--- config.mk ---
export PLATFORM = asap7
export DESIGN_NAME = arm_sequencer
export DESIGN_NICKNAME = d
export VERILOG_FILES = /design/src/rtl/arm_sequencer.sv
export SDC_FILE = /design/constraint.sdc
export NUM_CORES = 1
export LEC_CHECK = 0
export BUFFER_PORTS_ARGS = -buffer_cell BUFx2_ASAP7_75t_R
export CORE_MARGIN = 1
export CORE_UTILIZATION = 55
export CORNER = BC
export DETAILED_ROUTE_END_ITERATION = 10
export PLACE_DENSITY_LB_ADDON = 0.12
export RECOVER_POWER = 25
export SYNTH_ARGS = -nofsm -noshare
export SYNTH_HDL_FRONTEND = slang
export SYNTH_SLANG_ARGS = --single-unit
--- constraint.sdc ---
# times in ps, capacitances in fF
create_clock -name clk -period 1210 [get_ports clk]
set_input_delay 363 -clock clk [delete_from_list [all_inputs] [get_ports clk]]
set_output_delay 363 -clock clk [all_outputs]
set_load 5 [all_outputs]
--- src/rtl/arm_sequencer.sv ---
// Pick-and-place sequencer: latches pick/place targets and ramps x/y towards them
// in fixed Q16.16 steps on a motion tick, sequencing gripper close/open along the way.
module arm_sequencer #(
    parameter logic [31:0] TICK_DIV = 32'd50_000,
    parameter logic [31:0] STEP     = 32'h0000_1000,
    parameter logic [31:0] DWELL    = 32'd25_000_000,
    parameter logic [31:0] HOME_X   = 32'h0000_0000,
    parameter logic [31:0] HOME_Y   = 32'h001E_9999
) (
    input  logic        clk,
    input  logic        rst,
    input  logic        start,
    input  logic        abort,
    input  logic [31:0] pick_x,
    input  logic [31:0] pick_y,
    input  logic [31:0] place_x,
    input  logic [31:0] place_y,
    output logic [31:0] x,
    output logic [31:0] y,
    output logic        en,
    output logic        catch,
    output logic        busy,
    output logic        done
);

    typedef enum logic [2:0] {
        ST_IDLE     = 3'd0,
        ST_TO_PICK  = 3'd1,
        ST_GRIP     = 3'd2,
        ST_TO_PLACE = 3'd3,
        ST_RELEASE  = 3'd4,
        ST_TO_HOME  = 3'd5
    } state_t;

    state_t      state_r, state_s;
    logic [31:0] x_r, x_s, y_r, y_s;
    logic [31:0] tick_r, tick_s, dwell_r, dwell_s;
    logic [31:0] pick_x_r, pick_x_s, pick_y_r, pick_y_s;
    logic [31:0] place_x_r, place_x_s, place_y_r, place_y_s;
    logic        en_r, en_s, catch_r, catch_s, busy_r, busy_s, done_r, done_s;
    logic        aborted_r, aborted_s;
    logic [31:0] tgt_x_s, tgt_y_s;
    logic        at_tgt_s, tick_hit_s, dwell_hit_s, abort_go_s;

    // One axis moves at most STEP towards its target; a 33-bit difference cannot overflow.
    function automatic logic [31:0] step_toward(input logic [31:0] cur, input logic [31:0] tgt);
        logic signed [32:0] diff;
        logic [32:0]        mag;
        diff = $signed({tgt[31], tgt}) - $signed({cur[31], cur});
        if (diff[32]) begin
            mag = 33'(-diff);
        end else begin
            mag = 33'(diff);
        end
        if (mag <= {1'b0, STEP}) begin
            return tgt;
        end else if (diff[32]) begin
            return cur - STEP;
        end else begin
            return cur + STEP;
        end
    endfunction

    // Target of the current move leg and the per-cycle decision flags.
    always_comb begin
        tgt_x_s = HOME_X;
        tgt_y_s = HOME_Y;
        case (state_r)
            ST_TO_PICK: begin
                tgt_x_s = pick_x_r;
                tgt_y_s = pick_y_r;
            end
            ST_TO_PLACE: begin
                tgt_x_s = place_x_r;
                tgt_y_s = place_y_r;
            end
            default: begin
                tgt_x_s = HOME_X;
                tgt_y_s = HOME_Y;
            end
        endcase
        at_tgt_s    = (x_r == tgt_x_s) && (y_r == tgt_y_s);
        tick_hit_s  = (tick_r == TICK_DIV - 32'd1);
        dwell_hit_s = (dwell_r == DWELL - 32'd1);
        abort_go_s  = abort && (state_r != ST_IDLE) && (state_r != ST_TO_HOME);
    end

    // Next-state and next-output logic.
    always_comb begin
        state_s   = state_r;
        x_s       = x_r;
        y_s       = y_r;
        tick_s    = tick_r;
        dwell_s   = dwell_r;
        pick_x_s  = pick_x_r;
        pick_y_s  = pick_y_r;
        place_x_s = place_x_r;
        place_y_s = place_y_r;
        en_s      = en_r;
        catch_s   = catch_r;
        done_s    = 1'b0;
        aborted_s = aborted_r;

        if (abort_go_s) begin
            // Abort holds position this edge; the home leg starts a fresh tick.
            state_s   = ST_TO_HOME;
            catch_s   = 1'b0;
            aborted_s = 1'b1;
            tick_s    = 32'd0;
        end else begin
            case (state_r)
                ST_IDLE: begin
                    x_s       = HOME_X;
                    y_s       = HOME_Y;
                    en_s      = 1'b0;
                    catch_s   = 1'b0;
                    aborted_s = 1'b0;
                    tick_s    = 32'd0;
                    dwell_s   = 32'd0;
                    if (start && !abort) begin
                        pick_x_s  = pick_x;
                        pick_y_s  = pick_y;
                        place_x_s = place_x;
                        place_y_s = place_y;
                        en_s      = 1'b1;
                        state_s   = ST_TO_PICK;
                    end else begin
                        state_s = ST_IDLE;
                    end
                end
                ST_TO_PICK, ST_TO_PLACE, ST_TO_HOME: begin
                    if (at_tgt_s) begin
                        tick_s  = 32'd0;
                        dwell_s = 32'd0;
                        case (state_r)
                            ST_TO_PICK: begin
                                state_s = ST_GRIP;
                                catch_s = 1'b1;
                            end
                            ST_TO_PLACE: begin
                                state_s = ST_RELEASE;
                                catch_s = 1'b0;
                            end
                            default: begin
                                state_s   = ST_IDLE;
                                en_s      = 1'b0;
                                done_s    = !aborted_r;
                                aborted_s = 1'b0;
                            end
                        endcase
                    end else if (tick_hit_s) begin
                        tick_s = 32'd0;
                        x_s    = step_toward(x_r, tgt_x_s);
                        y_s    = step_toward(y_r, tgt_y_s);
                    end else begin
                        tick_s = tick_r + 32'd1;
                    end
                end
                ST_GRIP, ST_RELEASE: begin
                    if (dwell_hit_s) begin
                        dwell_s = 32'd0;
                        tick_s  = 32'd0;
                        if (state_r == ST_GRIP) begin
                            state_s = ST_TO_PLACE;
                        end else begin
                            state_s = ST_TO_HOME;
                        end
                    end else begin
                        dwell_s = dwell_r + 32'd1;
                    end
                end
                default: begin
                    state_s = ST_IDLE;
                    en_s    = 1'b0;
                    catch_s = 1'b0;
                end
            endcase
        end
        busy_s = (state_s != ST_IDLE);
    end

    // State and output registers with synchronous reset.
    always_ff @(posedge clk) begin
        if (rst) begin
            state_r   <= ST_IDLE;
            x_r       <= HOME_X;
            y_r       <= HOME_Y;
            tick_r    <= 32'd0;
            dwell_r   <= 32'd0;
            pick_x_r  <= 32'd0;
            pick_y_r  <= 32'd0;
            place_x_r <= 32'd0;
            place_y_r <= 32'd0;
            en_r      <= 1'b0;
            catch_r   <= 1'b0;
            busy_r    <= 1'b0;
            done_r    <= 1'b0;
            aborted_r <= 1'b0;
        end else begin
            state_r   <= state_s;
            x_r       <= x_s;
            y_r       <= y_s;
            tick_r    <= tick_s;
            dwell_r   <= dwell_s;
            pick_x_r  <= pick_x_s;
            pick_y_r  <= pick_y_s;
            place_x_r <= place_x_s;
            place_y_r <= place_y_s;
            en_r      <= en_s;
            catch_r   <= catch_s;
            busy_r    <= busy_s;
            done_r    <= done_s;
            aborted_r <= aborted_s;
        end
    end

    assign x     = x_r;
    assign y     = y_r;
    assign en    = en_r;
    assign catch = catch_r;
    assign busy  = busy_r;
    assign done  = done_r;

endmodule

# [Yosys cells after proc, flatten, opt, wreduce, memory -nomap -nowiden]
# Cells that the tools add are included.
[classes] add_sub_neg=10 n_mul=0 div=0 magnitude_cmp=2 eq_ne=18 n_shift=0 muxes=45 n_bitwise=4 n_reduce_logical=24
[ops] operator="2-to-1 mux 32 bit" n=13
[ops] operator="2-to-1 mux 33 bit" n=10
[ops] operator="case mux 32 bit (2 select lines)" n=4
[ops] operator="case mux 32 bit (3 select lines)" n=2
[ops] operator="<= comparator 33 x 13 -> 1 bit, second input constant" n=2
[ops] operator="negator 33 bit" n=2
[ops] operator="subtractor 32 x 32 -> 33 bit" n=2
[ops] operator="adder 32 x 1 -> 32 bit, second input constant" n=2
[ops] operator="adder 32 x 13 -> 32 bit, second input constant" n=2
[ops] operator="== test 32 bit" n=2
[ops] operator="subtractor 32 x 13 -> 32 bit, second input constant" n=2
[ops] operator="== test 32 x 16 -> 1 bit, second input constant" n=1
[ops] operator="== test 32 x 25 -> 1 bit, second input constant" n=1
[ops] operator="2-to-1 mux 3 bit" n=4
[ops] operator="inequality test 3 bit, second input constant" n=4
[ops] operator="AND reduction 3 bit" n=4
[ops] operator="nonzero test 3 bit" n=4
[ops] operator="inequality test 2 bit, second input constant" n=5
[ops] operator="case mux 3 bit (3 select lines)" n=1
[ops] operator="AND reduction 4 bit" n=2
[ops] operator="== test 3 x 2 -> 1 bit, second input constant" n=2
[ops] operator="== test 3 bit, second input constant" n=2
[ops] operator="2-to-1 mux 1 bit" n=6
[ops] operator="case mux 1 bit (2 select lines)" n=3
[ops] operator="other kinds (12)" n=21
[word_totals] reg_bits=264 latchBits=0 mem_bits_rw=0 mem_bits_ro=0 in_bits=132 output_inout_bits=68 word_cells=117 memories=0

# [Depth between registers and ports, before layout]
# Gate-level depths: netlist (run 1).
[depth] ltp_word=14 depth_mapped=38 ltp_nobuf=32

# [Worst setup path before layout (run 1)]
# No wires, ideal clock.
[synth_timing] kind="reg-to-reg" startpoint="reg state_r[0]" endpoint="reg y_r[31], in the netlist y[31]" setup_ps=15.4 arrival_time_ps=758.6 required_ps=1194.6 path_slack_ps=436.0 path_stages_with_launch=37 n_path_buf=4 period_less_slack_ps=774.0 path_cell_list="DFFHQNx1 > INVx2 > NAND2x1 > BUFx2 > OR3x1 > AND4x1 > AND2x2 > AND2x2 > AO32x1 > OR3x1 > AO21x1 > AO21x1 > AO21x1 > FAx1 > INVx1 > BUFx2 > BUFx2 > BUFx2 > FAx1 > INVx1 > FAx1 > INVx1 > AND4x1 > OA21x2 > AO21x1 > OR4x1 > AO21x1 > OA21x2 > AND4x1 > OA21x2 > AO21x1 > AND4x1 > OA21x2 > AO21x1 > XNOR2x2 > NAND2x1 > AO32x1"
[synth_between] elab_chain_cells=14 word_cells_on_any_way=32 cone_classes="add/sub: 2; order compare: 1; eq/ne: 8; mux: 12; bitwise: 1; reduce/logical: 8"
[synth_lines] item="start: declaration" line_no="35" source="state_t state_r, state_s;"
[synth_lines] item="start signal: assignment" line_no="200" source="state_r <= state_s;"
[synth_lines] item="== test 3 x 2 -> 1 bit / == test 3 x 1 -> 1 bit (equally long branches)" line_no="68, 111"
[synth_lines] item="case mux 32 bit (2 select lines)" line_no="68" source="case (state_r)"
[synth_lines] item="subtractor 32 x 32 -> 33 bit" line_no="49" source="diff = $signed({tgt[31], tgt}) - $signed({cur[31], cur});"
[synth_lines] item="negator 33 bit" line_no="51" source="mag = 33'(-diff);"
[synth_lines] item="2-to-1 mux 33 bit" line_no="50" source="if (diff[32]) begin"
[synth_lines] item="2-to-1 mux 33 bit" line_no="151" source="end else if (tick_hit_s) begin"
[synth_lines] item="2-to-1 mux 33 bit" line_no="132" source="if (at_tgt_s) begin"
[synth_lines] item="2-to-1 mux 33 bit" line_no="111" source="case (state_r)"
[synth_lines] item="2-to-1 mux 33 bit" line_no="104" source="if (abort_go_s) begin"
[synth_lines] item="<= comparator 33 x 13 -> 1 bit" line_no="55" source="if (mag <= {1'b0, STEP}) begin"
[synth_lines] item="2-to-1 mux 32 bit" line_no="55"
[synth_lines] item="2-to-1 mux 32 bit" line_no="151"
[synth_lines] item="2-to-1 mux 32 bit" line_no="132"
[synth_lines] item="case mux 32 bit (2 select lines)" line_no="111"
[synth_lines] item="end signal: assignment" line_no="202" source="y_r <= y_s;"
[synth_lines] item="end: declaration" line_no="36" source="logic [31:0] x_r, x_s, y_r, y_s;"
# Several ways; a longest one is shown, not always the timed one. The select of a mux whose other input is x is not followed.
# A chain may end at the register's enable or synchronous reset.

# [Worst setup path after layout (run 1)]
# Ends and elaborated chain as after synthesis.

==> out/results.ini, run 1 <==
[finish]
layout.nets = 2755
fin_cells = 2800
layout-drive-gt1-share = 0.372
seq_area_um2 = 77.0
fillers = 3054
multi_input_area_um2 = 213
post-route-cell-area_um2 = 325
antenna_cells = 0
areaGrowthSynthToFinish_pct = 4.73

[critical_path]
crit_path_max_incr_delay_ps = 105
required_ps = 1272
crit_family = compound AO/OA/AOI/OAI gates
critPathSlowestCell = AND2x2
cp.arrival_ps = 1105
critPathLaunchType = flip-flop
worst_path_most_repeated_cell = AO21x1
critPathKind = reg -> reg
endpoint_kind = flip-flop
critPathMaxFanout = 106
cp_num_buf_inv = 4

[synthesis]
syn_nets = 2698
synthFlopType = DFFHQNx1
netlist_area_um2 = 311
synth.most_common_cell = NAND2x1
yosys_register_bits = 264
async_flop_share = 0
synth.yosys.warnings = 1
seq_area_frac_synth = 0.248
synth_commonest_cells = NAND2x1, DFFHQNx1, AO21x1
yosysTopAreaCell = DFFHQNx1
ys_types = 45
yosysTopAreaCellShare = 0.248
syn_avg_cell_area_um2 = 0.121
synth_area_leaders = DFFHQNx1, NAND2x1, OA211x2
syn-instance-count = 2559

[power]
combPwrFrac = 0.759
vdd_ir_drop_max_mv = 2.86
powerDensity_mw_per_mm2 = 9570
switching_share = 0.426
p_leak_nw = 229
clockPowerShare = 0.092
seqPwrFrac = 0.149
p_sw_mw = 1.33
p_int_mw = 1.79

[flow_run]
maxCapViolCount = 1

[timing]
rsz0062_at_grt = false
period_needed_ps = 1043
setup_viol = 0
worst_pin_slew_ps = 356
relSlewSlack = -0.113
tns_ps = 0
period_share = 0.862
report.final.slew_viol_count = 107
finClkSkew_ps = 7.89
setup_ws_ps = 167
hold_viol = 0
clock.fmax_mhz = 958

[placement]
place_area_um2 = 318
dp_hpwl_um = 5730
dp_slack_ps = 271
port_buffers = 199
gp_congestion = 0.625
place_inst = 2771

[clock_network]
cts_setup_buffers = 0
cts_tree = done
numCtsBuffers = 17
root_buffer = BUFx8
cts_max_level = 1
post_cts_resize_count = 0
cts-hold-fix-buffers = 0
clkLatencyLatePin_ps = 69
clk_pin_slew_worst_paths_ps = 16
clock_path_buffers = 3
cts_sinks = 264

[route]
wl_per_cell_um = 2.72
drc = 0
dr.pass1.iters = 4
wl_um = 7620
drtAntennaViolNets = 0
dr.first_iter.drc_count = 708
via_per_inst = 8.76
vias = 24535

[worst_hold_path]
hp-class = reg -> reg

[global_route]
grt_pass1_wl_um = 11500
grt_max_degree = 107
grt_overflow = 0
grt_pass1_vias = 21160
grt_usage = 0.132

[outcome]
status = finished, violations left
failed_checks = capacitance limit, slew limit

[floorplanning]
die_h_um = 25.8
die_w_um = 25.8
io_pins = 200
core_area_um2 = 557
rows = 87
die_area_um2 = 664
initial_utilization = 0.558

cells by family (layout without fill, tap and decap cells):
| group | count (synthesis) | after routing | share of synthesized area |
|---|---|---|---|
| DFF | 264 | 264 | 0.248 |
| buffers and inverters | 333 | 400 | 0.0665 |
| and+or+nand+nor | 1049 | 1049 | 0.318 |
| AOI/OAI and AO/OA | 697 | 697 | 0.258 |
| adders and majority gates | 36 | 36 | 0.0168 |
| xor gates and xnor gates | 180 | 180 | 0.0929 |
final timing paths:
path	from	end	slack (ps)	cells after the start
min reg2reg	aborted_r	done	44	1
max reg2reg	state_r[0]	y[31]	167	32
max	state_r[0]	y[31]	167	32
min	aborted_r	done	44	1
cells in the final DEF (no fill, tap or decap), drive strengths merged, types with 89 or more instances in the layout:
master / n
OA211: 174
AND3: 158
INV: 164
DFFHQN: 264
OR2: 100
OA21: 89
AO21: 180
NAND2: 268
OR4: 96
XNOR2: 126
OR3: 102
BUF: 233
AND2: 125
sequential cells by signal (all words and copies together) (netlist names):
register,cells
place_y_r,32
x,32
en,1
done,1
busy,1
tick_r,32
y,32
place_x_r,32
state_r,3
aborted_r,1
catch,1
dwell_r,32
pick_x_r,32
pick_y_r,32
power groups by stage:
stage / Clock [mW] / Combinational, mW / Sequential (mW)
final: 0.286 / 2.36 / 0.463
after global routing: 0.298 / 2.44 / 0.466
after CTS: 0.289 / 2.34 / 0.463
after detailed placement: 0 / 2.33 / 0.473
after global placement: 0 / 2.32 / 0.473
after floorplan: 0 / 2.18 / 0.431
cell type report:
| cell class | count | area share |
|---|---|---|
| Clock inverter | 6 | 0.00453 |
| Sequential cell | 264 | 0.237 |
| Inverter | 161 | 0.0219 |
| Multi-Input combinational cell | 1962 | 0.655 |
| Tap cell | 174 | 0.0156 |
| Clock buffer | 23 | 0.0191 |
| Timing Repair Buffer | 210 | 0.0475 |
through the flow:
| stage | hold slack [ps] | power, mW | utilization |
|---|---|---|---|
| after floorplan | 38.0 | 2.61 | - |
| after global placement | 43.5 | 2.79 | 0.571 |
| after detailed placement | 42.9 | 2.80 | 0.571 |
| after CTS | 43.8 | 3.09 | 0.584 |
| after global routing | 46.8 | 3.20 | 0.584 |
| final | 44.1 | 3.11 | 0.584 |
metal layers:
layer	vias to the layer above	GRT usage	wire length, µm
M7	-	0	0
M6	0	0	1
M5	2	0.0173	146
M4	185	0.0431	916
M3	1629	0.246	3450
M2	13475	0.339	3110
M1	9244	-	-
Power figures use the tool's default switching activity.
==> run 2: changes to the inputs <==
--- a/config.mk
+++ b/config.mk
@@ -10,7 +10,7 @@
 export CORE_UTILIZATION = 55
 export CORNER = BC
 export DETAILED_ROUTE_END_ITERATION = 10
-export PLACE_DENSITY_LB_ADDON = 0.12
+export PLACE_DENSITY_LB_ADDON = 0.15
 export RECOVER_POWER = 25
 export SYNTH_ARGS = -nofsm -noshare
 export SYNTH_HDL_FRONTEND = slang
==> constraint.sdc (replaced) <==
# times in ps, capacitances in fF
create_clock -name clk -period 1000 [get_ports clk]
set_input_delay 300 -clock clk [delete_from_list [all_inputs] [get_ports clk]]
set_output_delay 300 -clock clk [all_outputs]
set_load 5 [all_outputs]
==> out/results.ini, run 2 (synthesis gave the netlist of run 1 again) <==
[outcome]
status = complete, no violations

[critical_path]
crit-reg2reg-launch = state_r[0]
critPathLaunchType = flip-flop
endpoint_kind = flip-flop
worst_path_most_repeated_cell = AO21x1
crit_family = compound AO/OA/AOI/OAI gates
crit_path_max_incr_delay_ps = 76  ; -29 ps
required_ps = 1060  ; -212 ps
critPathSlowestCell = DFFHQNx1
critPathKind = reg -> reg
critPathMaxFanout = 79  ; -25%
r2r_end = x[31]
cp.arrival_ps = 941  ; -164 ps
cp_num_buf_inv = 4  ; unchanged
r2r_cells = 31  ; -3.1%
r2r_slack_ps = 119  ; -48 ps

[clock_network]
clock_path_buffers = 3  ; unchanged
root_buffer = BUFx8
cts-hold-fix-buffers = 0  ; unchanged
clk_pin_slew_worst_paths_ps = 14  ; -2 ps
clkLatencyLatePin_ps = 71  ; +2 ps
numCtsBuffers = 17  ; unchanged
cts_max_level = 1  ; unchanged
cts_sinks = 264  ; unchanged
cts_tree = done
cts_setup_buffers = 0  ; unchanged
post_cts_resize_count = 0  ; unchanged

[power]
powerDensity_mw_per_mm2 = 11600  ; +21%
vdd_ir_drop_max_mv = 4.16  ; +45%
p_leak_nw = 230  ; +0.63%

[placement]
dp_slack_ps = 148  ; -123 ps
gp_congestion = 0.610  ; -2.3%
dp_hpwl_um = 5890  ; +2.9%
port_buffers = 199  ; unchanged
place_area_um2 = 319  ; +0.40%

[route]
drtAntennaViolNets = 0  ; unchanged
wl_um = 7690  ; +0.88%
via_per_inst = 8.76  ; about the same
vias = 24586  ; +0.21%
wl_per_cell_um = 2.74  ; +0.59%
dr.pass1.iters = 6  ; +2
dr.first_iter.drc_count = 568  ; -20%
drc = 0  ; unchanged

[floorplanning]
die_area_um2 = 664  ; unchanged
die_h_um = 25.8  ; unchanged
io_pins = 200  ; unchanged
rows = 87  ; unchanged
die_w_um = 25.8  ; unchanged
initial_utilization = 0.558  ; unchanged
core_area_um2 = 557  ; unchanged

[worst_hold_path]
whs_path_depth = 2  ; +1
whs_endpoint = tick_r[9]
min-delay-start = tick_r[9]
hp-class = reg -> reg

[timing]
setup_viol = 0  ; unchanged
period_needed_ps = 881  ; -162 ps
tns_ps = 0  ; unchanged
rsz0062_at_grt = false
worst_pin_slew_ps = 292  ; -63.7 ps
relSlewSlack = 0.0864  ; +0.199
report.final.slew_viol_count = 0  ; -100%
hold_viol = 0  ; unchanged
setup_ws_ps = 119  ; -48.0 ps
finClkSkew_ps = 9.06  ; +1.17 ps
period_share = 0.881  ; +0.0191
clock.fmax_mhz = 1130  ; +18%

[finish]
post-route-cell-area_um2 = 326  ; +0.35%
layout-drive-gt1-share = 0.373  ; +0.00153
post-route-util = 0.586  ; +0.00207
layout.nets = 2763  ; +0.29%
final_common_cell = NAND2x1
antenna_cells = 0  ; unchanged
fillers = 2993  ; -2.0%
areaGrowthSynthToFinish_pct = 5.10
layout_common_cells = NAND2x1, DFFHQNx1, BUFx2, AO21x1, OA211x2

[global_route]
grt_max_degree = 114  ; +6.5%
grt_pass1_vias = 21763  ; +2.8%
grt_usage = 0.134  ; +0.00209
grt_overflow = 0  ; unchanged
grt_pass1_wl_um = 11700  ; +1.3%

[flow_run]
maxCapViolCount = 0  ; -1

==> run 2: cell types whose count changed in the layout (fill, tap and decap cells not counted), sizes merged <==
cell	delta
BUF	+9
CKINVDC	-1
==> run 2: routing by layer <==
metal | GRT usage | wire length (µm) | part of all wire | up-vias
M2 | 0.343 | 3110 | 0.40 | 13469
M5 | 0.0170 | 161 | 0.021 | 0
M1 | - | - | - | 9260
M3 | 0.252 | 3480 | 0.45 | 1672
M7 | 0 | 0 | 0 | -
M6 | 0 | 0 | 0 | 0
M4 | 0.0426 | 943 | 0.12 | 185
==> run 2: final cells by class <==
type                    count  area [µm²]  share of cell area
multi-input cells        1962         213               0.653
flip-flops and latches    264        77.0               0.236
repair buffers            218        16.5              0.0505
inverters                 161        7.09              0.0217
clock buffers              24        6.78              0.0208
well taps                 174        5.07              0.0155
clock inverters             5        1.02             0.00313
==> run 2: worst max path at each step <==
stage          cells after the start    end       start
2_1_floorplan                     36  y[31]  state_r[0]
3_3_place_gp                      31  x[31]  state_r[0]
3_5_place_dp                      31  x[31]  state_r[0]
4_1_cts                           31  x[31]  state_r[0]
5_1_grt                           31  x[31]  state_r[0]
6_report                          31  x[31]  state_r[0]
==> run 2: power breakdown <==
| part | leakage [nW] | switching [mW] | internal, mW |
|---|---|---|---|
| registers | 42.8 | 0.0856 | 0.476 |
| clock network | 7.30 | 0.158 | 0.197 |
| logic | 180 | 1.36 | 1.50 |
==> run 2: stage by stage <==
stage               power [mW]  cells  hold slack [ps]
floorplan                 3.16   2559             38.0
global placement          3.38   2777             44.1
detailed placement        3.40   2779             44.3
CTS                       3.75   2808             44.8
global route              3.89   2808             46.1
finish                    3.78   2808             44.6
==> run 2: worst reg2reg max path, delay by kind of cell (launching register included) <==
kind	cells	stage delay [ps]
compound gates	16	326
xor+xnor	1	21
fa+ha+maj	4	123
buf+inv	4	103
flops	1	76
simple gates	6	227
==> run 3: changes to the inputs <==
--- a/config.mk
+++ b/config.mk
@@ -6,7 +6,7 @@
 export NUM_CORES = 1
 export LEC_CHECK = 0
 export BUFFER_PORTS_ARGS = -buffer_cell BUFx2_ASAP7_75t_R
-export CORE_MARGIN = 1
+export CORE_MARGIN = 0.75
 export CORE_UTILIZATION = 55
 export CORNER = BC
 export DETAILED_ROUTE_END_ITERATION = 10
==> constraint.sdc (replaced) <==
# times in ps, capacitances in fF
create_clock -name clk -period 1010 [get_ports clk]
set_input_delay 303 -clock clk [delete_from_list [all_inputs] [get_ports clk]]
set_output_delay 303 -clock clk [all_outputs]
set_load 5 [all_outputs]
==> out/results.ini, run 3 (synthesis gave the netlist of run 1 again) <==
[outcome]
status = finished, violations left
failed_checks = capacitance limit, slew limit

[global_route]
grt_pass1_vias = 21438  ; -1.5%
use_m4 = 0.0398  ; -0.00278
grt_use_m3 = 0.259  ; +0.00724
grt_overflow = 0  ; unchanged
m2_usage = 0.360  ; +0.0177
top_usage_layer = M2
grt_max_degree = 113  ; -0.88%
grt_pass1_wl_um = 11600  ; -1.1%
grt_usage = 0.138  ; +0.00442

[route]
wl_m2_um = 3080  ; -0.71%
via_per_inst = 8.78  ; +0.29%
m4_length_um = 953  ; +1.1%
vias = 24578  ; -0.033%
drtAntennaViolNets = 0  ; unchanged
wl_per_cell_um = 2.72  ; -0.55%
dr.pass1.iters = 4  ; -2
wl_um = 7620  ; -0.87%
m3_wirelength_um = 3450  ; -0.83%
drc = 0  ; unchanged
dr.first_iter.drc_count = 677  ; +19%

[finish]
areaGrowthSynthToFinish_pct = 4.51
final_common_cell = NAND2x1
post-route-cell-area_um2 = 325  ; -0.56%
layout.nets = 2756  ; -0.25%
seq_area_um2 = 77.0  ; unchanged
layout-drive-gt1-share = 0.371  ; -0.00177
layout_common_cells = NAND2x1, DFFHQNx1, BUFx2, AO21x1, OA211x2
fillers = 3012  ; +0.63%
antenna_cells = 0  ; unchanged
multi_input_area_um2 = 213  ; about the same

[worst_hold_path]
whs_path_depth = 1  ; -1
whs_endpoint = done
min-delay-start = aborted_r
hp-class = reg -> reg

[timing]
worst_pin_slew_ps = 511  ; +219 ps
hold_viol = 0  ; unchanged
setup_ws_ps = 89.4  ; -29.2 ps
period_needed_ps = 921  ; +39.2 ps
setup_viol = 0  ; unchanged
period_share = 0.911  ; +0.0301
report.final.slew_viol_count = 97  ; +97
rsz0062_at_grt = false
tns_ps = 0  ; unchanged
finClkSkew_ps = 8.38  ; -0.676 ps
relSlewSlack = -0.598  ; -0.684
clock.fmax_mhz = 1090  ; -4.3%

[critical_path]
worst_path_most_repeated_cell = AO21x1
r2r_end = x[31]
critPathLaunchType = flip-flop
cp.arrival_ps = 979  ; +38 ps
endpoint_kind = flip-flop
r2r_cells = 30  ; -3.2%
critPathMaxFanout = 80  ; +1.3%
critPathSlowestCell = OA211x2
crit_path_max_incr_delay_ps = 83  ; +8 ps
critPathKind = reg -> reg
crit-reg2reg-launch = state_r[0]
required_ps = 1069  ; +9 ps
r2r_slack_ps = 89  ; -29 ps

[clock_network]
cts_tree = done
cts_max_level = 1  ; unchanged
cts-hold-fix-buffers = 0  ; unchanged
root_buffer = BUFx8
cts_sinks = 264  ; unchanged
numCtsBuffers = 16  ; -1
post_cts_resize_count = 0  ; unchanged
clk_pin_slew_worst_paths_ps = 15  ; about the same
cts_setup_buffers = 0  ; unchanged
clock_path_buffers = 3  ; unchanged
clkLatencyLatePin_ps = 68  ; -3 ps

[power]
vdd_ir_drop_max_mv = 5.16  ; +24%
powerDensity_mw_per_mm2 = 11400  ; -1.4%
p_leak_nw = 229  ; -0.72%

[floorplanning]
die_w_um = 25.3  ; -1.9%
rows = 87  ; unchanged
io_pins = 200  ; unchanged
die_h_um = 25.3  ; -1.9%
die_area_um2 = 638  ; -3.8%
core_area_um2 = 557  ; unchanged
initial_utilization = 0.558  ; unchanged

[placement]
gp_congestion = 0.630  ; +3.2%
dp_hpwl_um = 5800  ; -1.6%
dp_slack_ps = 159  ; +11.2 ps
place_area_um2 = 318  ; -0.27%
port_buffers = 199  ; unchanged

[flow_run]
maxCapViolCount = 1  ; +1

[run 3: cell count changes in the layout (fill, tap and decap cells not counted), moves of 2 or more]
cell and change:
BUFx12 -2, BUFx6f +2, BUFx3 -5, BUFx2 -3
[run 3: worst max path at each step]
stage	startpoint	endpoint	slack [ps]	cells past startpoint
5_1_grt	state_r[0]	x[31]	68	30
4_1_cts	state_r[0]	x[31]	164	31
3_3_place_gp	state_r[0]	y[31]	170	32
6_report	state_r[0]	x[31]	89	30
3_5_place_dp	state_r[0]	x[31]	159	31
2_1_floorplan	state_r[0]	y[31]	236	36
[run 3: final cells by class]
class | count | area share
Inverter | 161 | 0.0219
Tap cell | 174 | 0.0156
Clock inverter | 5 | 0.00220
Multi-Input combinational cell | 1962 | 0.656
Sequential cell | 264 | 0.237
Timing Repair Buffer | 212 | 0.0489
Clock buffer | 21 | 0.0182
[run 3: stage by stage]
step                utilization  total power, mW  hold slack, ps  instances
floorplan                     -             3.13            38.0       2559
global route              0.583             3.81            41.1       2799
finish                    0.583             3.71            38.5       2799
detailed placement        0.571             3.36            42.6       2773
global placement          0.571             3.34            42.2       2773
CTS                       0.583             3.68            38.1       2799
[run 3: layer usage]
layer / up-vias / share of wire
M7: - / 0
M6: 0 / 0.00013
M5: 2 / 0.018
M4: 168 / 0.13
M3: 1687 / 0.45
M2: 13477 / 0.40
M1: 9244 / -
[run 3: critical path: cells and delay by family, from the launching register on]
family                   cells  cell delay [ps]
AO/OA/AOI/OAI               15              361
XOR/XNOR                     2               55
adder cells (fa/ha/maj)      3               86
buffers and inverters        4               92
flip-flops                   1               77
AND/OR/NAND/NOR              6              188
[run 3: where the power goes]
| part | leakage, nW | internal (mW) | switching [mW] |
|---|---|---|---|
| clock | 6.27 | 0.168 | 0.150 |
| sequential | 42.8 | 0.471 | 0.0858 |
| combinational | 180 | 1.48 | 1.35 |
